<file path="config.mk">
export PLATFORM = asap7
export DESIGN_NAME = sid_reg_writer
export DESIGN_NICKNAME = d
export VERILOG_FILES = /design/src/rtl/sid_pkg.sv /design/src/rtl/sid_cmd_fifo.sv /design/src/rtl/sid_reg_writer.sv
export SDC_FILE = /design/constraint.sdc
export NUM_CORES = 1
export LEC_CHECK = 0
export ABC_AREA = 1
export BUFFER_PORTS_ARGS = -buffer_cell BUFx2_ASAP7_75t_R
export CORE_UTILIZATION = 45
export CORNER = BC
export DETAILED_ROUTE_END_ITERATION = 16
export HOLD_SLACK_MARGIN = 10.0
export PLACE_DENSITY = 0.65
export SLEW_MARGIN = 25
export SYNTH_ARGS = -nofsm -noshare
export SYNTH_HDL_FRONTEND = slang
export SYNTH_HIERARCHICAL = 1
export SYNTH_MINIMUM_KEEP_SIZE = 0
export SYNTH_SLANG_ARGS = --single-unit
</file>
<file path="constraint.sdc">
# times in ps, capacitances in fF
create_clock -name CLK -period 670 [get_ports CLK]
set_clock_uncertainty 10 [all_clocks]
set_input_delay 201 -clock CLK [delete_from_list [all_inputs] [get_ports CLK]]
set_output_delay 201 -clock CLK [all_outputs]
set_load 2 [all_outputs]
</file>
<file path="src/rtl/sid_pkg.sv">
// Shared SID register-bus definitions: bus widths, register map and the host
// command record used by the register writer and its command FIFO.
package sid_pkg;

    localparam int SID_ADDR_W = 5;
    localparam int SID_DATA_W = 8;

    localparam logic [SID_ADDR_W-1:0] SID_LAST_WR_ADDR = 5'h18;
    localparam int                    SID_NUM_WR_REGS  = 25;

    localparam logic [SID_ADDR_W-1:0] SID_VOICE1_BASE = 5'h00;
    localparam logic [SID_ADDR_W-1:0] SID_VOICE2_BASE = 5'h07;
    localparam logic [SID_ADDR_W-1:0] SID_VOICE3_BASE = 5'h0E;
    localparam logic [SID_ADDR_W-1:0] SID_FC_LO       = 5'h15;
    localparam logic [SID_ADDR_W-1:0] SID_FC_HI       = 5'h16;
    localparam logic [SID_ADDR_W-1:0] SID_RES_FILT    = 5'h17;
    localparam logic [SID_ADDR_W-1:0] SID_MODE_VOL    = 5'h18;

    typedef struct packed {
        logic [SID_ADDR_W-1:0] addr;
        logic [SID_DATA_W-1:0] data;
    } sid_cmd_t;

    // 0x19..0x1F are the chip's read-only registers (pots, OSC3, ENV3).
    function automatic logic sid_addr_writable(input logic [SID_ADDR_W-1:0] addr);
        return addr <= SID_LAST_WR_ADDR;
    endfunction

endpackage

</file>
<file path="src/rtl/sid_cmd_fifo.sv">
// Synchronous command FIFO. Occupancy is kept in its own counter rather than
// derived from the pointers, so full and empty are unambiguous at any depth.
module sid_cmd_fifo #(
    parameter int DEPTH = 8,
    parameter int W     = 13
) (
    input  logic                       clk,
    input  logic                       rst_n,
    input  logic                       push,
    input  logic [W-1:0]               push_data,
    input  logic                       pop,
    output logic [W-1:0]               pop_data,
    output logic [$clog2(DEPTH):0]     level,
    output logic                       full,
    output logic                       empty
);

    localparam int PW = $clog2(DEPTH);
    localparam int LW = $clog2(DEPTH) + 1;

    logic [W-1:0]  mem_q [DEPTH];
    logic [W-1:0]  mem_d [DEPTH];
    logic [PW-1:0] wr_ptr_q, wr_ptr_d;
    logic [PW-1:0] rd_ptr_q, rd_ptr_d;
    logic [LW-1:0] level_q, level_d;
    logic          push_ok, pop_ok;

    assign full     = (level_q == LW'(DEPTH));
    assign empty    = (level_q == '0);
    assign level    = level_q;
    assign pop_data = mem_q[rd_ptr_q];
    assign push_ok  = push & ~full;
    assign pop_ok   = pop & ~empty;

    // Pointers are exactly log2(DEPTH) wide, so increments wrap modulo DEPTH.
    always_comb begin
        mem_d    = mem_q;
        wr_ptr_d = wr_ptr_q;
        rd_ptr_d = rd_ptr_q;
        level_d  = level_q;
        if (push_ok) begin
            mem_d[wr_ptr_q] = push_data;
            wr_ptr_d        = wr_ptr_q + PW'(1);
        end
        if (pop_ok) begin
            rd_ptr_d = rd_ptr_q + PW'(1);
        end
        case ({push_ok, pop_ok})
            2'b10:   level_d = level_q + LW'(1);
            2'b01:   level_d = level_q - LW'(1);
            default: level_d = level_q;
        endcase
    end

    always_ff @(posedge clk or negedge rst_n) begin
        if (!rst_n) begin
            wr_ptr_q <= '0;
            rd_ptr_q <= '0;
            level_q  <= '0;
        end else begin
            wr_ptr_q <= wr_ptr_d;
            rd_ptr_q <= rd_ptr_d;
            level_q  <= level_d;
        end
    end

    always_ff @(posedge clk) begin
        mem_q <= mem_d;
    end

endmodule

</file>
<file path="src/rtl/sid_reg_writer.sv">
// SID register-bus initiator: queues host writes and replays them on WR/ADDR/DATA,
// one per CLKen tick at most. Define SID_REG_SHADOW_EN for the readable shadow file.
module sid_reg_writer
    import sid_pkg::*;
#(
    parameter int FIFO_DEPTH = 8,
    parameter int MIN_GAP    = 1
) (
    input  logic                        CLK,
    input  logic                        RSTn,
    input  logic                        CLKen,
    input  logic                        IN_VALID,
    output logic                        IN_READY,
    input  logic [SID_ADDR_W-1:0]       IN_ADDR,
    input  logic [SID_DATA_W-1:0]       IN_DATA,
    output logic                        WR,
    output logic [SID_ADDR_W-1:0]       ADDR,
    output logic [SID_DATA_W-1:0]       DATA,
    output logic                        BUSY,
    output logic [$clog2(FIFO_DEPTH):0] LEVEL,
    output logic                        DROPPED,
    input  logic [SID_ADDR_W-1:0]       RD_ADDR,
    output logic [SID_DATA_W-1:0]       RD_DATA
);

    logic [1:0]            rst_sync_q, rst_sync_d;
    logic [3:0]            gap_q, gap_d;
    logic                  wr_q, wr_d;
    logic                  dropped_q, dropped_d;
    logic [SID_ADDR_W-1:0] addr_q, addr_d;
    logic [SID_DATA_W-1:0] data_q, data_d;
    sid_cmd_t              head;
    logic                  fifo_full, fifo_empty;
    logic                  push, issue, head_wr;

    // Host handshake: a command transfers on a CLK edge where IN_VALID and
    // IN_READY are both high; IN_READY comes only from registered state.
    assign IN_READY = rst_sync_q[1] & ~fifo_full;
    assign push     = IN_VALID & IN_READY;
    assign issue    = CLKen & ~fifo_empty & (gap_q == '0);
    assign head_wr  = sid_addr_writable(head.addr);

    sid_cmd_fifo #(
        .DEPTH (FIFO_DEPTH),
        .W     ($bits(sid_cmd_t))
    ) u_fifo (
        .clk       (CLK),
        .rst_n     (RSTn),
        .push      (push),
        .push_data ({IN_ADDR, IN_DATA}),
        .pop       (issue),
        .pop_data  (head),
        .level     (LEVEL),
        .full      (fifo_full),
        .empty     (fifo_empty)
    );

    // Read-only commands are consumed like writes (including the gap) but only pulse DROPPED.
    always_comb begin
        rst_sync_d = {rst_sync_q[0], 1'b1};
        gap_d      = gap_q;
        wr_d       = 1'b0;
        dropped_d  = 1'b0;
        addr_d     = addr_q;
        data_d     = data_q;
        if (issue) begin
            gap_d = 4'(MIN_GAP - 1);
            if (head_wr) begin
                wr_d   = 1'b1;
                addr_d = head.addr;
                data_d = head.data;
            end else begin
                dropped_d = 1'b1;
            end
        end else if (CLKen && (gap_q != '0)) begin
            gap_d = gap_q - 4'd1;
        end
    end

    always_ff @(posedge CLK or negedge RSTn) begin
        if (!RSTn) begin
            rst_sync_q <= '0;
            gap_q      <= '0;
            wr_q       <= 1'b0;
            dropped_q  <= 1'b0;
            addr_q     <= '0;
            data_q     <= '0;
        end else begin
            rst_sync_q <= rst_sync_d;
            gap_q      <= gap_d;
            wr_q       <= wr_d;
            dropped_q  <= dropped_d;
            addr_q     <= addr_d;
            data_q     <= data_d;
        end
    end

    assign WR      = wr_q;
    assign ADDR    = addr_q;
    assign DATA    = data_q;
    assign DROPPED = dropped_q;
    assign BUSY    = (LEVEL != '0) | wr_q;

`ifdef SID_REG_SHADOW_EN
    logic [SID_DATA_W-1:0] shadow_q [SID_NUM_WR_REGS];
    logic [SID_DATA_W-1:0] shadow_d [SID_NUM_WR_REGS];
    logic [SID_DATA_W-1:0] rd_data_q, rd_data_d;

    always_comb begin
        shadow_d = shadow_q;
        if (wr_d) begin
            shadow_d[head.addr] = head.data;
        end
        rd_data_d = (RD_ADDR <= SID_LAST_WR_ADDR) ? shadow_q[RD_ADDR] : '0;
    end

    always_ff @(posedge CLK or negedge RSTn) begin
        if (!RSTn) begin
            for (int i = 0; i < SID_NUM_WR_REGS; i++) begin
                shadow_q[i] <= '0;
            end
            rd_data_q <= '0;
        end else begin
            shadow_q  <= shadow_d;
            rd_data_q <= rd_data_d;
        end
    end

    assign RD_DATA = rd_data_q;
`else
    logic unused_rd_addr;
    assign unused_rd_addr = ^RD_ADDR;
    assign RD_DATA        = '0;
`endif

endmodule

</file>
==> Yosys cells after proc, flatten, opt, wreduce, memory -nomap -nowiden <==
Cells that the tools add are included.
{ "classes": {"n_eq_ne": 3, "addsub": 5, "n_reduce_logical": 9, "magnitude_cmp": 4, "muxes": 13, "n_bitwise": 11} }
{ "ops": {"columns": ["operator", "n"], "rows": [
  ["$bwmux W104", 1],
  ["$bmux W13 S3", 1],
  ["$demux W13 S3", 1],
  ["$mux W13", 3],
  ["$ge A4 B4 Y1 const B", 2],
  ["$logic_not A4 Y1", 2],
  ["$mux W4", 2],
  ["$not A3 Y4", 2],
  ["$pmux W4 S2", 1],
  ["$reduce_bool A4 Y1", 2],
  ["$sub A4 B1 Y4 const B", 2],
  ["$add A3 B1 Y3 const B", 2],
  ["$and A1 B1 Y1", 6],
  ["$le A5 B5 Y1 const B", 1],
  ["$add A4 B1 Y4 const B", 1],
  ["$eq A4 B4 Y1 const B", 1],
  ["$lt A4 B1 Y1 const B", 1],
  ["$mux W1", 4],
  ["$reduce_bool A2 Y1", 2],
  ["$eq A2 B1 Y1 const B", 1],
  ["$eq A2 B2 Y1 const B", 1],
  ["$logic_and A1 B1 Y1", 2],
  ["$not A1 Y1", 2],
  ["$reduce_and A2 Y1", 1],
  ["$or A1 B1 Y1", 1]
]} }
{ "totals": {"out_inout_bits": 29, "elab_cells": 62, "reg_bits": 135, "input_bits": 22} }

==> Longest topological paths before layout <==
{ "logic_depth": {"depth_word": 7, "mapped_depth": 13, "ltp_nobuf": 12} }

==> Modules after synthesis <==
The synthesis kept the hierarchy.
{ "modules_own_cells": {"columns": ["mod", "instances", "cells_each", "seq_area_each_um2", "area_per_inst_um2"], "rows": [
  ["sid_cmd_fifo", 1, 638, 34.117, 82.742],
  ["sid_reg_writer", 1, 125, 7.961, 20.383]
]} }

==> Worst setup path after synthesis <==
OpenSTA, ideal clock, no wires.
{ "synth_path": {"kind": "input -> register", "from": "in CLKen", "to": "reg u_fifo.level_q[2] (netlist: u_fifo/level[2])", "stages": 10, "setup_slack_ps": 266.0, "arrival_ps": 378.8, "setup_ps": 15.2, "path_buffers": 2, "required_time_ps": 644.8, "path_cell_list": "BUFx6f -> NAND2x2 -> NOR3x2 -> BUFx12f -> OAI21x1 -> NOR2x1 -> FAx1 -> XOR2x2 -> AO21x1 -> AOI21x1"} }
{ "synth_via": {"elab_chain_len": 5, "elab_cells_between_ends": 7, "cone_classes": "eq/ne (2); mux (1); bitwise (3); reduce/logical (1)"} }
{ "synth_rtl": {"columns": ["element", "line", "source"], "rows": [
  ["start: declaration", "sid_reg_writer.sv:11", "input logic CLKen,"],
  ["$and A1 B1 Y1 (*) (2 in series)", "sid_reg_writer.sv:40", "assign issue = CLKen & ~fifo_empty & (gap_q == '0);"],
  ["named net issue", "sid_reg_writer.sv:34", "logic push, issue, head_wr;"],
  ["$and A1 B1 Y1 (*)", "sid_cmd_fifo.sv:33", "assign pop_ok = pop & ~empty;"],
  ["$eq A2 B1 Y1 or $eq A2 B2 Y1 (tied branches)", "sid_cmd_fifo.sv:48", "case ({push_ok, pop_ok})"],
  ["$pmux W4 S2 or $reduce_bool A2 Y1 (tied branches)", null, null],
  ["end signal: assignment", "sid_cmd_fifo.sv:63", "level_q <= level_d;"],
  ["end: declaration", "sid_cmd_fifo.sv:25", "logic [LW-1:0] level_q, level_d;"]
]} }
Mark *: on every way through the listed nets, which the timed path passes. The rest lies on a longest branch.
A chain may end at the register's enable or synchronous reset.

==> impl_summary.txt <==
----------------------------------------------------
[Run status]
  Result of the run ... completed

[Die]
  Site row count ... 55
  Die W ... 17.1 µm
  Height of the die ... 17.1 µm
  Floorplan die area ... 294 µm²
  Top Ports ... 51
  Starting utilization of the core area ... 0.461
  CORE AREA ... 224 µm²

[Critical path]
  Crit Path Category ... register to register
  Startpoint kind of the worst setup timing path ... register
  Worst-case reg-to-reg path depth ... 10
  Signal arrival time at the worst endpoint ... 534 ps
  Critical path's largest stage delay ... 107 ps
  Kind of end point of the critical path ... register
  Worst path required time ... 706 ps
  Cell with the biggest individual delay on the critical path ... INVx1
  Critical path, cell by cell ... BUFx3 > INVx1 > NOR2x1 > AOI221x1 > AOI22x1 > INVx1 > NAND2x1 > OAI21x1 > NAND2x1 > AOI21x1
  CP max FO ... 42

[Timing]
  Slew margin rel. ... 0.297
  Final setup violating endpoints ... 0
  RSZ-0062 raised after global routing ... no
  Final total negative setup slack ... 0 ps
  Highest clock rate ... 2010 MHz
  Tightest Pin Transition ... 225 ps
  Final hold violation count ... 0
  Final Critical Period ... 498 ps
  Number of pins exceeding their max-slew limit in the final report ... 0
  Share of the cycle needed by the critical path after routing ... 0.743

[Detailed routing]
  Number of DRC markers after the initial detailed-route iteration ... 115
  Average vias per placed instance ... 6.95
  Total iterations of the first detailed-routing run ... 3
  Total number of vias ... 6,474
  Routed wire per std cell ... 2.03 µm
  Wire length reported by the detailed router ... 1.89 mm
  Remaining design rule violation count ... 0
  Number of nets with antenna violations after routing ... 0

[Clock tree]
  CTS tree ... built
  Hold bufs inserted after CTS ... 0
  Worst-skew pair later-pin latency ... 63 ps
  Setup Buffers After CTS ... 0
  Resize count post-CTS ... 0
  Total clock buffers created by CTS ... 17
  Root cell of the clock tree ... BUFx4
  Buffer depth of the longest clock path ... 2
  CTS clock-pin slew for the worst setup and hold paths ... 11 ps
  Max H-tree Level ... 4
  Sinks on the clock net ... 135

[GRT]
  First-pass GRT wire length ... 2.98 mm
  Maximum number of pins on one net before global-route repair ... 43
  All-Layer GR Usage ... 0.0792
  GRT overflow ... 0
  Vias in the first global route ... 5,884

[Power and ir drop]
  Sw Ratio ... 0.409
  Share of total power in combinational logic ... 0.470
  Internal power contribution ... 0.00109 W
  Highest ir drop seen on vdd ... 4.02 mV
  Net Switching ... 0.000757 W
  Leakage power ... 58.1 nW
  Overall power after layout ... 0.00185 W
  Power per cell area ... 16,600 mW/mm²
  Clock share of power ... 0.181
  Sequential group share of total power ... 0.349

[Synthesis]
  Mean Syn Cell Area ... 0.135 µm²
  Number of distinct standard cells referenced by the synthesized netlist ... 36
  Leading post-synthesis cells by cell area ... DFFHQNx1 (29%), OAI21x1 (14%), DFFASRHQNx1 (11%), AO21x1 (10%), NAND2x1 (9.2%)
  Synthesized flop and latch total ... 135
  Most used standard cell by instance count after synthesis ... OAI21x1
  Synthesis warning total ... 33
  Largest area contributor in the synthesized netlist ... DFFHQNx1
  Post-Syn Instances ... 763
  Proportion of synthesized flip-flops having asynchronous set or reset ... 0.230
  Area share of the leading cell type in the synthesized netlist ... 0.294
  Fraction of the yosys area taken by sequential cells ... 0.408
  Commonest register cell after synthesis ... DFFHQNx1
  Cell area after synthesis ... 103 µm²
  Top post-synthesis cells by count ... OAI21x1 (125), AO21x1 (123), NAND2x1 (109)

[Cells and area]
  Filler cell count ... 1,135
  N_diodes ... 0
  Share of final-layout standard cells stronger than drive strength 1 ... 0.167
  Design Area, Final ... 111 µm²
  Net count reported at finish ... 831
  Core occupancy in the finished layout ... 0.498
  Area Growth Syn to Fin ... 8.07%

[Min path]
  Tightest Hold Check Type ... register to register
  Number of cells on the worst hold path ... 1

[Run]
  Number of max-cap violations ... 0

[Placed design]
  Area post-placement ... 106 µm²
  Global placer's final weighted congestion ... 0.526
  Placed wire-length estimate ... 1.23 mm
  Buffers on Ports ... 37

----------------------------------------------------
## layer usage
metal	wire length [µm]	GRT usage
M5	43	0.0212
M6	0	0
M7	0	0
M3	915	0.152
M2	804	0.194
M4	127	0.0207
## final cells by class
type | instances | area (µm²) | area share
multi-input combinational | 466 | 50.9 | 0.457
clock inverter | 8 | 0.685 | 0.00615
tap | 110 | 3.21 | 0.0288
clock buffer | 24 | 4.77 | 0.0428
inverter | 108 | 5.06 | 0.0454
tie | 40 | 1.75 | 0.0157
timing repair buffer | 40 | 2.96 | 0.0266
sequential | 135 | 42.1 | 0.378
## metrics by stage
stage / instances / hold slack [ps] / setup WS, ps
2_1_floorplan: 800 / 20.8 / 266
3_3_place_gp: 899 / 21.3 / 176
3_5_place_dp: 899 / 21.2 / 172
4_1_cts: 931 / 21.3 / 174
5_1_grt: 931 / 21.9 / 157
6_report: 931 / 20.8 / 172
## power groups by stage
stage	registers [W]	clock network [W]	logic [W]
2_1_floorplan	0.000634	0	0.000809
3_3_place_gp	0.000652	0	0.000855
3_5_place_dp	0.000655	0	0.000867
4_1_cts	0.000645	0.000336	0.000870
5_1_grt	0.000652	0.000347	0.000910
6_report	0.000645	0.000334	0.000870
## registers in the layout, indices dropped and copies added (netlist names)
signal,count
u_fifo/mem_q,104
DATA,8
ADDR,5
gap_q,4
u_fifo/level,4
u_fifo/rd_ptr_q,3
u_fifo/wr_ptr_q,3
rst_sync_q,2
DROPPED,1
WR,1
## kinds of logic after synthesis
group | count (synthesis) | synth area share
AO/OA/AOI/OAI | 280 | 0.291
AND/OR/NAND/NOR | 176 | 0.187
buffers and inverters | 159 | 0.0967
flip-flops | 135 | 0.408
XOR/XNOR | 9 | 0.0140
other | 3 | 0.00127
adder cells (fa/ha/maj) | 1 | 0.00198
## path summary, 6_finish.rpt
| check | from | to | slack (ps) |
|---|---|---|---|
| setup / recovery | u_fifo/rd_ptr_q[0]$_DFFE_PN0P_ | ADDR[4]$_DFFE_PN0P_ | 172 |
| hold / removal | rst_sync_q[0]$_DFF_PN0_ | rst_sync_q[1]$_DFF_PN0_ | 21 |
| setup reg to reg | u_fifo/rd_ptr_q[0]$_DFFE_PN0P_ | ADDR[4]$_DFFE_PN0P_ | 172 |
| hold reg to reg | rst_sync_q[0]$_DFF_PN0_ | rst_sync_q[1]$_DFF_PN0_ | 21 |
| max in group asynchronous | RSTn | gap_q[0]$_DFFE_PN0P_ | 479 |
| min in group asynchronous | RSTn | DATA[2]$_DFFE_PN0P_ | 143 |
## cell usage in the layout, fill, tap and decap left out, types with 2 or more instances in the layout
cell type / synthesis / final
TIEHIx1: 2 / 32
AOI221x1: 9 / 9
OAI21x1: 125 / 125
BUFx2: 32 / 37
NAND3x1: 5 / 5
NOR2x2: 3 / 3
INVx4: 1 / 5
BUFx12: 0 / 4
AOI21x1: 10 / 10
NOR3x1: 2 / 2
INVx1: 96 / 96
BUFx3: 6 / 3
NAND2x2: 19 / 19
DFFASRHQNx1: 31 / 31
AND2x2: 8 / 8
NAND3x2: 9 / 9
AOI22x1: 5 / 5
BUFx8: 0 / 2
INVx2: 2 / 2
OAI22x1: 2 / 2
INVx3: 9 / 12
AO21x1: 123 / 123
XOR2x2: 9 / 9
NAND2x1: 109 / 109
BUFx10: 0 / 16
NOR2x1: 17 / 17
TIELOx1: 1 / 8
AO22x1: 2 / 2
DFFHQNx1: 104 / 104
OA21x2: 4 / 4
## worst max-delay path, delay by kind of cell (launching register included)
| kind | cells | cell delay, ps |
|---|---|---|
| and+or+nand+nor | 3 | 108 |
| DFF | 1 | 39 |
| buffers and inverters | 3 | 155 |
| AOI/OAI and AO/OA | 4 | 147 |
(Power assumes the default switching activity.)
